### src/rtl/boot_pkg.sv
// Shared types and constants for the boot sequencer: session state encoding
// and the default counter width with its saturation value.
package boot_pkg;

   typedef enum logic [2:0] {
      ST_IDLE,
      ST_CLEAR,
      ST_LOAD,
      ST_RUN,
      ST_CHK_REQ,
      ST_CHK_CMP,
      ST_DONE
   } state_e;

   localparam int unsigned CNT_WIDTH_DEF = 16;
   localparam logic [CNT_WIDTH_DEF-1:0] MAX_CNT = '1;

endpackage

### src/rtl/cycle_counter.sv
// Loadable down-counter with a zero flag; it stops at zero rather than
// wrapping, so a stray decrement can never restart a phase.
module cycle_counter #(
   parameter int unsigned WIDTH = 16
) (
   input  logic             clk,
   input  logic             rst,
   input  logic             load_i,
   input  logic [WIDTH-1:0] load_val_i,
   input  logic             dec_i,
   output logic [WIDTH-1:0] count_o,
   output logic             zero_o
);

   logic [WIDTH-1:0] count_q;
   logic [WIDTH-1:0] count_d;

   always_comb begin
      count_d = count_q;
      if (load_i) begin
         count_d = load_val_i;
      end else if (dec_i && (count_q != '0)) begin
         count_d = count_q - WIDTH'(1);
      end
   end

   // NOTE: sequential state uses non-blocking assignments; reset is synchronous.
   always_ff @(posedge clk) begin
      if (rst) begin
         count_q <= '0;
      end else begin
         count_q <= count_d;
      end
   end

   assign count_o = count_q;
   assign zero_o  = (count_q == '0);

endmodule

### src/rtl/boot_sequencer.sv
// Bring-up session controller: holds the CPU in reset, clears and loads RAM,
// runs the CPU for a fixed budget, then checks RAM against expected values.
module boot_sequencer
   import boot_pkg::*;
#(
   parameter int unsigned DATA_WIDTH  = 16,
   parameter int unsigned ADDR_WIDTH  = 16,
   parameter int unsigned CLEAR_DEPTH = 256,
   parameter int unsigned CNT_WIDTH   = CNT_WIDTH_DEF
) (
   input  logic                  clk,
   input  logic                  rst,
   input  logic                  start,
   input  logic [CNT_WIDTH-1:0]  run_cycles,
   input  logic                  ld_valid,
   output logic                  ld_ready,
   input  logic [ADDR_WIDTH-1:0] ld_addr,
   input  logic [DATA_WIDTH-1:0] ld_data,
   input  logic                  ld_last,
   input  logic                  chk_valid,
   output logic                  chk_ready,
   input  logic [ADDR_WIDTH-1:0] chk_addr,
   input  logic [DATA_WIDTH-1:0] chk_data,
   input  logic                  chk_last,
   output logic                  mem_we,
   output logic [ADDR_WIDTH-1:0] mem_addr,
   output logic [DATA_WIDTH-1:0] mem_wdata,
   input  logic [DATA_WIDTH-1:0] mem_rdata,
   output logic                  cpu_rst,
   output logic                  busy,
   output logic                  done,
   output logic                  pass,
   output logic [CNT_WIDTH-1:0]  err_count,
   output logic [ADDR_WIDTH-1:0] first_err_addr
);

   localparam int unsigned CTR_WIDTH = (CNT_WIDTH > ADDR_WIDTH) ? CNT_WIDTH : ADDR_WIDTH;
   localparam logic [CTR_WIDTH-1:0] CLEAR_LAST = CTR_WIDTH'(CLEAR_DEPTH - 1);
   localparam logic [CNT_WIDTH-1:0] ERR_MAX    = '1;

   state_e                state_q, state_d;
   logic [CNT_WIDTH-1:0]  budget_q, budget_d;
   logic [DATA_WIDTH-1:0] exp_data_q, exp_data_d;
   logic [ADDR_WIDTH-1:0] exp_addr_q, exp_addr_d;
   logic                  exp_last_q, exp_last_d;
   logic [CNT_WIDTH-1:0]  err_q, err_d;
   logic [ADDR_WIDTH-1:0] first_err_q, first_err_d;

   logic                  ctr_load;
   logic [CTR_WIDTH-1:0]  ctr_load_val;
   logic                  ctr_dec;
   logic [CTR_WIDTH-1:0]  ctr_count;
   logic                  ctr_zero;
   logic                  idle_like;
   logic                  ld_fire;
   logic                  chk_fire;
   logic [ADDR_WIDTH-1:0] clear_addr;

   assign idle_like = (state_q == ST_IDLE) || (state_q == ST_DONE);
   assign ld_fire   = (state_q == ST_LOAD) && ld_valid;
   assign chk_fire  = (state_q == ST_CHK_REQ) && chk_valid;
   // The counter runs down, so the ascending clear address is its complement.
   assign clear_addr = ADDR_WIDTH'(CLEAR_LAST - ctr_count);

   cycle_counter #(
      .WIDTH(CTR_WIDTH)
   ) u_cycle_counter (
      .clk       (clk),
      .rst       (rst),
      .load_i    (ctr_load),
      .load_val_i(ctr_load_val),
      .dec_i     (ctr_dec),
      .count_o   (ctr_count),
      .zero_o    (ctr_zero)
   );

   always_ff @(posedge clk) begin
      if (rst) begin
         state_q <= ST_IDLE;
      end else begin
         state_q <= state_d;
      end
   end

   // NOTE: every comb output gets a default before the case so no latch is inferred.
   always_comb begin
      state_d = state_q;
      case (state_q)
         ST_IDLE, ST_DONE: if (start) state_d = ST_CLEAR;
         ST_CLEAR:         if (ctr_zero) state_d = ST_LOAD;
         ST_LOAD: begin
            if (ld_fire && ld_last) begin
               state_d = (budget_q == '0) ? ST_CHK_REQ : ST_RUN;
            end
         end
         ST_RUN:           if (ctr_zero) state_d = ST_CHK_REQ;
         ST_CHK_REQ:       if (chk_fire) state_d = ST_CHK_CMP;
         ST_CHK_CMP:       state_d = exp_last_q ? ST_DONE : ST_CHK_REQ;
         default:          state_d = ST_IDLE;
      endcase
   end

   always_comb begin
      cpu_rst   = (state_q != ST_RUN);
      busy      = !idle_like;
      done      = (state_q == ST_DONE);
      pass      = (state_q == ST_DONE) && (err_q == '0);
      ld_ready  = (state_q == ST_LOAD);
      chk_ready = (state_q == ST_CHK_REQ);
      mem_we    = 1'b0;
      mem_addr  = '0;
      mem_wdata = '0;
      case (state_q)
         ST_CLEAR: begin
            mem_we   = 1'b1;
            mem_addr = clear_addr;
         end
         ST_LOAD: begin
            if (ld_valid) begin
               mem_we    = 1'b1;
               mem_addr  = ld_addr;
               mem_wdata = ld_data;
            end
         end
         ST_CHK_REQ: if (chk_valid) mem_addr = chk_addr;
         default: ;
      endcase
   end

   // Counter sequencing: clear length on start, run budget on the last load beat.
   always_comb begin
      ctr_load     = 1'b0;
      ctr_load_val = '0;
      ctr_dec      = 1'b0;
      case (state_q)
         ST_IDLE, ST_DONE: begin
            if (start) begin
               ctr_load     = 1'b1;
               ctr_load_val = CLEAR_LAST;
            end
         end
         ST_CLEAR, ST_RUN: ctr_dec = !ctr_zero;
         ST_LOAD: begin
            if (ld_fire && ld_last && (budget_q != '0)) begin
               ctr_load     = 1'b1;
               ctr_load_val = CTR_WIDTH'(budget_q) - CTR_WIDTH'(1);
            end
         end
         default: ;
      endcase
   end

   always_comb begin
      budget_d    = budget_q;
      exp_data_d  = exp_data_q;
      exp_addr_d  = exp_addr_q;
      exp_last_d  = exp_last_q;
      err_d       = err_q;
      first_err_d = first_err_q;
      if (idle_like && start) begin
         budget_d    = run_cycles;
         err_d       = '0;
         first_err_d = '0;
      end
      if (chk_fire) begin
         exp_data_d = chk_data;
         exp_addr_d = chk_addr;
         exp_last_d = chk_last;
      end
      if ((state_q == ST_CHK_CMP) && (mem_rdata != exp_data_q)) begin
         if (err_q != ERR_MAX) err_d = err_q + CNT_WIDTH'(1);
         if (err_q == '0) first_err_d = exp_addr_q;
      end
   end

   always_ff @(posedge clk) begin
      if (rst) begin
         budget_q    <= '0;
         exp_data_q  <= '0;
         exp_addr_q  <= '0;
         exp_last_q  <= 1'b0;
         err_q       <= '0;
         first_err_q <= '0;
      end else begin
         budget_q    <= budget_d;
         exp_data_q  <= exp_data_d;
         exp_addr_q  <= exp_addr_d;
         exp_last_q  <= exp_last_d;
         err_q       <= err_d;
         first_err_q <= first_err_d;
      end
   end

   assign err_count      = err_q;
   assign first_err_addr = first_err_q;

endmodule
### config.mk
export PLATFORM = ihp-sg13g2
export DESIGN_NAME = boot_sequencer
export DESIGN_NICKNAME = d
export VERILOG_FILES = /design/src/rtl/boot_pkg.sv /design/src/rtl/cycle_counter.sv /design/src/rtl/boot_sequencer.sv
export SDC_FILE = /design/constraint.sdc
export NUM_CORES = 1
export LEC_CHECK = 0
export BUFFER_PORTS_ARGS = -buffer_cell sg13g2_buf_1
export CORE_ASPECT_RATIO = 0.5
export CORE_MARGIN = 22
export CORE_UTILIZATION = 59
export CTS_CLUSTER_DIAMETER = 100
export DETAILED_ROUTE_END_ITERATION = 8
export PLACE_DENSITY = 0.89
export REMOVE_ABC_BUFFERS = 1
export SLEW_MARGIN = 20
export SYNTH_ARGS = -nofsm -noshare
export SYNTH_HDL_FRONTEND = slang
export SYNTH_SLANG_ARGS = --single-unit
### constraint.sdc
create_clock -name clk -period 3.2 [get_ports clk]
set_clock_uncertainty 0.05 [all_clocks]
set_input_delay 0.32 -clock clk [delete_from_list [all_inputs] [get_ports clk]]
set_output_delay 0.32 -clock clk [all_outputs]
set_load 0.1 [all_outputs]
==> metrics.md, run 1 <==
| Metric | Value |
|---|---|
| Post-synthesis sequential area ratio | `45.3%` |
| Area growth syn-to-layout | `24.5%` |
| Core ar. | `about 18000 um^2` |
| Vias in the first global route | `about 6000` |
| Routability cong. | `0.507` |
| H-Tree Depth | `4` |
| Vias/cell | `about 6.0` |
| Ys Warns | `1` |
| Initial drt markers | `594` |
| Setup-failing EPs final | `0` |
| Die Area | `between 30000 and 40000 um^2` |
| Hold_buf cts | `0` |
| Initial Util | `approximately 60%` |
| CP max stage delay | `between 300 and 400 ps` |
| CTS Sinks | `100` |
| Max-cap check violation count | `0` |
| Compound-cell area share of the yosys netlist | `approximately 16%` |
| Maximum vdd drop | `5060 uV` |
| Setup Fix Bufs, Post-CTS | `0` |
| DRC viols | `0` |
| Area leader, netlist | `dfrbpq_1` |
| Avg Inst Size Synth | `roughly 15 um^2` |
| Largest fanout on the critical path | `8` |
| Crit path time final | `2430 ps` |
| Ranking of synthesized cells by area | `dfrbpq_1, nand2_1, a21oi_1, nand3_1, o21ai_1` |
| Max-slew violations | `0` |
| Detailed placement HPWL | `20900 um` |
| PwrDens | `333 nW/um^2` |
| Synth Instances | `about 730` |
| Nets | `1117` |
| Clock transition at path regs | `30 ps` |
| Congestion Overflow GR | `0` |
| CP dominant cell by count | `buf_1` |
| Post-DRT Antenna Nets | `0` |
| I/O Pins | `between 150 and 200` |
| Max layer used | `Metal5` |
| Metal3 routed wirelength | `between 9000 and 10000 um` |
| Yosys cell types | `34` |
| Layout cell share with drive strength beyond 1 | `under 10%` |
| Clock Tree Buf Depth | `2` |
| Violated checks | `max-fanout violations` |
| Initial antenna violation count | `0` |
| Buffer and inverter count on the worst path | `4` |
| Die Height | `between 100 and 150 um` |
| FMAX | `approximately 410 MHz` |
| Register cell area after layout | `approximately 5000 um^2` |
| Fin. Hold Viols | `0` |
| Crit-path slowest cell | `buf_1` |
| Via count | `a little over 6000` |
| Drt pass-1 iters | `5` |
| Global-route wire length before repair | `just under 40000 um` |
| Filler instances | `814` |
| XOR/XNOR Fraction of Synth Area | `around 4.8%` |
| Wl on Metal2 | `14700 um` |
| Hold Crit Class | `in2reg` |
| Setup TNS | `0 ps` |
| CTS Buf Count | `17` |
| Post_cts resized | `0` |
| IO buf count | `173` |
| Synth top area share | `approximately 45%` |
| Simple-gate share of the synthesized area | `27.7%` |
| CP Class | `reg2out` |
| Ant diodes | `0` |
| Slew HR | `roughly 80%` |
| Worst path arrival time | `between 2000 and 2500 ps` |
| Root buffer cell | `buf_8` |
| Post-synthesis mux area share | `less than 1%` |
| Main combinational cell family by area after synthesis | `simple AND/OR/NAND/NOR gates` |
| Max-fanout violation count | `1` |
| Outcome | `finished, violations left` |
| DR WL Metal4 | `around 1600 um` |
| Clock Latency Late Sink | `around 300 ps` |
| Critical Path End Type | `output pin` |
| Setup crit start kind | `flip-flop` |
| GRT Overall Usage | `10.3%` |
| CTS tree | `done` |
| Die width | `236 um` |
| Taps Inserted | `0` |
| Setup WS pre-CTS | `1010 ps` |
| CP cell instances | `nand2b_1 > nor2_1 > and2_1 > buf_1 > buf_1 > buf_1 > a22oi_1 > o21ai_1 > buf_1` |
| Leak pwr | `between 300 and 400 nW` |
| Worst Path Required | `around 2800 ps` |
| Final total power | `between 4 and 5 mW` |
| Slew at the pin closest to its max-slew limit | `555 ps` |
| Final worst-path cycle share | `about 76%` |
| Delay-heaviest family, CP | `buffers and inverters` |
| Setup WS post-layout | `approximately 770 ps` |
| Area occupied by multi-input gates | `between 5000 and 6000 um^2` |
| RSZ-0062 raised after global routing | `false` |
| Post-synthesis register bit count | `100` |
| Cell row count | `25` |
| Routed WL | `25700 um` |
| Largest net degree at the start of global routing | `17` |
| Post-Syn Area | `approximately 11000 um^2` |
| Wirelength per Cell | `about 25 um` |
-- Yosys cell counts (all sizes together) --
cell type / count
nand2: 127
dfrbpq: 100
a21oi: 83
buf: 64
nand3: 51
o21ai: 48
nor2: 29
xnor2: 29
and2: 27
a22oi: 20
nor4: 19
inv: 18
nor3: 16
nand2b: 14
nand4: 13
a21o: 12
nor2b: 11
a221oi: 8
nand3b: 7
or3: 7
xor2: 7
and3: 6
or2: 5
or4: 5
mux2: 4
and4: 2
tiehi: 1
-- worst paths after layout --
path / startpoint / end / slack (ps) / depth (start not counted)
max: state_q[2] / mem_addr[2] / 770 / 9
min: run_cycles[12] / budget_q[12] / 140 / 3
max reg2reg: budget_q[0] / u_cycle_counter.count_o[10] / 910 / 6
min reg2reg: exp_addr_q[3] / first_err_addr[3] / 240 / 2
-- per-stage QoR --
step	instances	cell area (um^2)	hold slack, ps	utilization, %
floorplan	768	11000	217	-
global placement	995	12700	225	70.1
detailed placement	995	12700	227	70.1
CTS	1024	13500	121	74.6
global route	1024	13500	107	74.6
finish	1024	13500	138	74.6
-- cell type report --
| class | instances | share of cell area (%) |
|---|---|---|
| Inverter | 18 | 0.727 |
| Clock inverter | 12 | 0.485 |
| Sequential cell | 100 | 36.4 |
| Tie cell | 100 | 5.39 |
| Multi-Input combinational cell | 550 | 39.2 |
| Timing Repair Buffer | 227 | 12.2 |
| Clock buffer | 17 | 5.56 |
-- cell usage in the layout, fill, tap and decap left out, types with 6 or more instances in the layout --
cell / n
nor4_1: 16
buf_1: 227
dfrbpq_1: 100
nor3_1: 16
nor2b_1: 11
nor2_1: 28
tiehi: 100
xnor2_1: 29
nand3b_1: 7
a22oi_1: 20
and3_1: 6
a221oi_1: 8
and2_1: 27
nand2b_1: 14
nand3_1: 51
a21o_1: 12
o21ai_1: 48
nand4_1: 13
a21oi_1: 80
xor2_1: 7
buf_16: 16
nand2_1: 127
inv_1: 30
-- routing by layer --
| metal | vias up | GRT usage [%] |
|---|---|---|
| Metal5 | - | 0 |
| Metal4 | 5 | 0.351 |
| Metal3 | 263 | 13.4 |
| Metal2 | 2789 | 29.2 |
| Metal1 | 3087 | - |
-- power breakdown --
| part | total (mW) | internal, mW | switching, mW |
|---|---|---|---|
| clock network | 1.14 | 0.759 | 0.385 |
| registers | 1.95 | 1.85 | 0.0954 |
| logic | 1.39 | 0.368 | 1.02 |
-- state kept, by name, indices dropped and copies added, names as in the netlist --
name                     flops
budget_q                    16
err_count                   16
exp_addr_q                  16
exp_data_q                  16
exp_last_q                   1
first_err_addr              16
state_q                      3
u_cycle_counter.count_o     16
-- logic make-up after synthesis --
family                 count (synthesis)
AND/OR/NAND/NOR                      339
AO/OA/AOI/OAI                        171
flip-flops                           100
buffers and inverters                 82
XOR/XNOR                              36
multiplexers                           4
other                                  1
-- worst register-to-register path, stage delays in order, from the launching register on --
cell and delay (ps):
dfrbpq_1 230, nor4_2 310, nand4_1 370, or4_1 380
a221oi_1 500, or3_2 260, a21oi_2 60
Power figures use the tool's default switching activity.
==> inputs of run 2 (changes only) <==
Settings changed: ABC_AREA set to 1, CORE_UTILIZATION 59 to 49, PLACE_DENSITY 0.89 to 0.78.
Clock period 3.2 ns to 2.2 ns, I/O delays scaled along.
==> metrics.md, run 2 <==
| Metric | Value |
|---|---|
| Outcome | `finished, violations left` |
| Violated checks | `max-fanout violations` |
| Setup-failing EPs final | `0` |
| Slew HR | `between 80% and 90%` |
| Most frequent cell after synthesis | `nand2_1` |
| Ant diodes | `0` |
| Vias/cell | `around 5.4` |
| Largest fanout on the critical path | `8` |
| Worst path arrival time | `~2200 ps` |
| Wirelength per Cell | `22.9 um` |
| Congestion Overflow GR | `0` |
| DRC viols | `0` |
| Synth Instances | `~800` |
| Ranking of synthesized cells by area | `dfrbpq_1, nand2_1, a21oi_1, o21ai_1, nand3_1` |
| Root buffer cell | `buf_8` |
| Post-Syn Area | `11100 um^2` |
| Via count | `roughly 6000` |
| PwrDens | `522 nW/um^2` |
| Final total power | `about 7.4 mW` |
| Core ar. | `21700 um^2` |
| Yosys cell types | `29` |
| Routability cong. | `a little over 0.5` |
| FMAX | `485 MHz` |
| Hold slack | `49.6 ps` |
| Post-route cell area | `between 10000 and 15000 um^2` |
| Maximum vdd drop | `8220 uV` |
| Largest net degree at the start of global routing | `17` |
| Initial drt markers | `approximately 380` |
| Nets | `1224` |
| Wl on Metal2 | `~15000 um` |
| Slew at the pin closest to its max-slew limit | `about 460 ps` |
| Synth top area share | `44.2%` |
| Hold Crit Class | `in2reg` |
| CTS Buf Count | `17` |
| Post-synthesis sequential area ratio | `44.2%` |
| Clock transition at path regs | `30 ps` |
| H-Tree Depth | `4` |
| DR WL Metal4 | `1040 um` |
| IO buf count | `173` |
| Die Area | `a little under 40000 um^2` |
| Max-slew violations | `0` |
| CP Class | `reg2reg` |
| Metal3 routed wirelength | `9390 um` |
| Max-fanout violation count | `1` |
| Setup crit start kind | `flip-flop` |
| Post-synth top flop | `dfrbpq_1` |
| Vias in the first global route | `just over 6000` |
| Post-synthesis register bit count | `100` |
| Final worst-path cycle share | `between 90 and 100%` |
| Post-DRT Antenna Nets | `0` |
| Most common cell after layout, fill and taps aside | `buf_1` |
| Most frequent cells in the layout | `buf_1, nand2_1, tiehi, dfrbpq_1, inv_1` |
| GRT Overall Usage | `under 10%` |
| Max-cap check violation count | `0` |
| Initial antenna violation count | `0` |
| CTS tree | `done` |
| Setup WS post-layout | `138 ps` |
| RSZ-0062 raised after global routing | `false` |
| Global-route wire length before repair | `between 30000 and 40000 um` |
| Crit path time final | `between 2000 and 2500 ps` |
| Area growth syn-to-layout | `28.7%` |
| Clock Tree Buf Depth | `2` |
| Clock Latency Late Sink | `300 ps` |
| Top cells by count, synth | `nand2_1, dfrbpq_1, a21oi_1, inv_1, o21ai_1` |
| Die width | `257 um` |
| Initial Util | `between 50 and 60%` |
| CTS Sinks | `100` |
| Total placed instance area | `about 13000 um^2` |
| Max layer used | `Metal4` |
| Critical Path End Type | `flip-flop` |
| Setup WS pre-CTS | `172 ps` |
| Drt pass-1 iters | `4` |
| Hold_buf cts | `0` |
| Routed WL | `about 26000 um` |
| Layout cell share with drive strength beyond 1 | `slightly below 9%` |
| Area leader, netlist | `dfrbpq_1` |
| Leak pwr | `between 500 and 600 nW` |
| Fin. Hold Viols | `0` |
| Detailed placement HPWL | `21500 um` |
| Cell row count | `27` |
| Taps Inserted | `0` |
| I/O Pins | `roughly 170` |
| Worst Path Required | `about 2300 ps` |
| Ys Warns | `1` |
| Die Height | `150 um` |
| Avg Inst Size Synth | `13.8 um^2` |
==> run 2: cell types whose count changed after synthesis, moves of 15 or more <==
cell and change:
inv_1 +69, o21ai_1 +29, and2_1 -26, nor2_2 +21
a22oi_1 -18, nor2_1 +17, nor3_2 +15, nor4_1 -15
==> run 2: final cells by class <==
cell class / instances / area [um^2]
Fill cell: 1150 / 7400
Timing Repair Buffer: 248 / 2080
Clock inverter: 12 / 65.3
Inverter: 92 / 519
Multi-Input combinational cell: 562 / 5210
Sequential cell: 100 / 4900
Clock buffer: 17 / 749
Tie cell: 100 / 726
==> run 2: repair_timing <==
action	4_1_cts	5_1_grt
setup endpoints to repair	0	14
resized for setup	0	5
setup buffers	0	1
==> run 2: critical path: stages, from the launching register on <==
cell and delay (ps):
dfrbpq_1 220, nand2_2 110, nor3_2 160, nand4_1 200, nand3b_1 240, nor3_2 150, nand3_1 230, nor3_2 170
nand2_2 190, a221oi_1 180
==> run 2: where the power goes <==
part | internal [mW] | switching, mW | total (mW)
Sequential | 2.81 | 0.130 | 2.94
Combinational | 0.927 | 1.91 | 2.84
Clock | 1.10 | 0.564 | 1.67
Total | 4.84 | 2.60 | 7.44
==> run 2: cells by family (layout without fill, tap and decap cells) <==
family	count (synthesis)	count (layout)	synth area share (%)
AND/OR/NAND/NOR	356	356	28.1
AO/OA/AOI/OAI	178	178	15.2
buffers and inverters	140	369	8.70
flip-flops	100	100	44.2
XOR/XNOR	28	28	3.67
other	1	100	0.0655
==> run 2: worst paths after layout <==
check             depth (start not counted)  slack (ps)            end     startpoint
setup reg to reg                          9         140   err_count[4]   err_count[0]
hold / removal                            3          50    budget_q[1]  run_cycles[1]
setup / recovery                          9         140   err_count[4]   err_count[0]
hold reg to reg                           2         250  exp_data_q[2]  exp_data_q[2]
==> run 2: per-layer routing <==
metal / GRT usage, % / vias up
Metal1: - / 3275
Metal2: 24.6 / 2663
Metal5: 0 / -
Metal3: 12.0 / 186
Metal4: 0.223 / 0
==> run 2: stage by stage <==
stage	std cells	utilization [%]	setup TNS, ps
CTS	1130	65.7	0
global placement	1101	62.0	0
floorplan	854	-	-68620
global route	1131	65.8	0
detailed placement	1101	62.0	0
finish	1131	65.8	0
==> inputs of run 3 (changes only) <==
==> constraint.sdc (replaced) <==
create_clock -name clk -period 2.2 [get_ports clk]
set_clock_uncertainty 0.05 [all_clocks]
set_input_delay 0.44 -clock clk [delete_from_list [all_inputs] [get_ports clk]]
set_output_delay 0.44 -clock clk [all_outputs]
set_load 0.1 [all_outputs]
==> metrics.md, run 3 (synthesis results as in run 2) <==
| Metric | Value |
|---|---|
| Outcome | `finished, violations left` |
| Violated checks | `max-fanout violations` |
| Clock transition at path regs | `30 ps` |
| H-Tree Depth | `4` |
| Finished Layout Cells | `1135` |
| Via count | `just over 6000` |
| Final worst-path cycle share | `94.9%` |
| R2R Setup Slk | `200 ps` |
| Taps Inserted | `0` |
| Die width | `roughly 260 um` |
| DRC viols | `0` |
| Filler instances | `about 1100` |
| Initial antenna violation count | `0` |
| Setup-failing EPs final | `0` |
| Internal cell power | `a little under 5 mW` |
| Cells after DPL | `roughly 1100` |
| Ant diodes | `0` |
| Root buffer cell | `buf_8` |
| Fin. Hold Viols | `0` |
| CTS Buf Count | `17` |
| Worst Path Required | `about 1700 ps` |
| Routability cong. | `approximately 0.5` |
| IO buf count | `around 170` |
| Congestion Overflow GR | `0` |
| Clock share of power | `around 22%` |
| Slew HR | `between 80% and 90%` |
| Die Area | `slightly below 40000 um^2` |
| PwrDens | `~520 nW/um^2` |
| Slew at the pin closest to its max-slew limit | `around 470 ps` |
| Logic pwr share | `roughly two fifths` |
| Maximum vdd drop | `roughly 11000 uV` |
| Critical Path End Type | `output pin` |
| Wirelength per Cell | `22.4 um` |
| Clock Latency Late Sink | `300 ps` |
| Routed WL | `around 25000 um` |
| Largest fanout on the critical path | `5` |
| Final Core Density | `about two thirds` |
| FMAX | `~480 MHz` |
| GRT Overall Usage | `roughly 8.5%` |
| Vias/cell | `around 5.4` |
| Initial drt markers | `about 340` |
| CTS Sinks | `100` |
| Hold Crit Class | `reg2reg` |
| I/O Pins | `approximately 170` |
| Cell row count | `27` |
| Setup crit start kind | `flip-flop` |
| Global-route wire length before repair | `between 30000 and 40000 um` |
| CTS tree | `done` |
| Die Height | `approximately 150 um` |
| Crit path time final | `about 2100 ps` |
| Nets | `1228` |
| Vias in the first global route | `6102` |
| Clock Tree Buf Depth | `2` |
| Sw frac | `between 30% and 40%` |
| Layout cell share with drive strength beyond 1 | `between 10% and 20%` |
| Most frequent cells in the layout | `buf_1, nand2_1, tiehi, dfrbpq_1, inv_1` |
| Worst path arrival time | `1600 ps` |
| Post-DRT Antenna Nets | `0` |
| Most common cell after layout, fill and taps aside | `buf_1` |
| Leak pwr | `535 nW` |
| Core ar. | `between 20000 and 25000 um^2` |
| Detailed placement HPWL | `21200 um` |
| Max-slew violations | `0` |
| Hold_buf cts | `0` |
| Max-fanout violation count | `1` |
| Largest net degree at the start of global routing | `17` |
| Drt pass-1 iters | `5` |
| CP Class | `reg2out` |
| Max-cap check violation count | `0` |
| Reg power frac | `about 40%` |
| NetSw | `~2.6 mW` |
| Initial Util | `about half` |
| Area growth syn-to-layout | `29.6%` |
[run 3: changes by cell type in the layout (fill, tap and decap cells not counted), sizes merged]
cell,change
buf,+4
[run 3: per-stage QoR]
step                      TNS [ps]  cell area [um^2]  hold WS, ps  power [mW]  setup slack, ps
after floorplan             -75960             11300          218        4.89            -1340
after global placement           0             13400          235        5.70              218
after detailed placement         0             13400          241        5.75              120
after CTS                        0             14300          246        7.44             2.12
after global routing         -23.7             14400          243        7.79            -15.0
final                            0             14400          245        7.46              113
[run 3: cell type report]
class	count	area, um^2	area share (%)
multi-input combinational	562	5220	36.4
sequential	100	4900	34.2
timing repair buffer	252	2170	15.1
clock buffer	17	749	5.22
tie	100	726	5.06
inverter	92	521	3.63
clock inverter	12	65.3	0.455
[run 3: final timing paths]
path | startpoint | endpoint | cells past startpoint
worst max register to register | u_cycle_counter.count_o[0] | u_cycle_counter.count_o[11] | 12
worst min register to register | exp_data_q[6] | exp_data_q[6] | 2
worst max-delay path | u_cycle_counter.count_o[10] | mem_addr[15] | 13
worst min-delay path | exp_data_q[6] | exp_data_q[6] | 2
[run 3: worst max-delay path, stage by stage (launching register included)]
cell and delay [ps]:
dfrbpq_1 210, nor3_1 100, inv_1 60, nor2_1 70, inv_2 60, nor2_1 70
inv_2 60, nor2_2 60, inv_2 60, nor2_1 80, inv_2 60, o21ai_1 140
nand3_1 130, buf_8 140
[run 3: per-layer routing]
layer	vias up	part of all wire (%)	GRT usage, %	wire length (um)
Metal2	2682	60	23.8	15100
Metal5	-	0	0	0
Metal4	0	3.9	0.293	982
Metal3	150	37	11.7	9300
Metal1	3288	-	-	-
[run 3: power by group through the flow]
stage               sequential, mW  combinational, mW  clock, mW
global placement              2.95               2.75          0
floorplan                     2.98               1.91          0
finish                        2.93               2.87       1.66
global route                  2.95               3.09       1.75
detailed placement            2.95               2.79          0
CTS                           2.93               2.82       1.68
[run 3: timing repair]
action | in CTS | in global routing
endpoints found under the setup margin | 1 | 31
gates resized for setup | 3 | 10
pin swaps | 2 | 4
setup buffers | 1 | 8
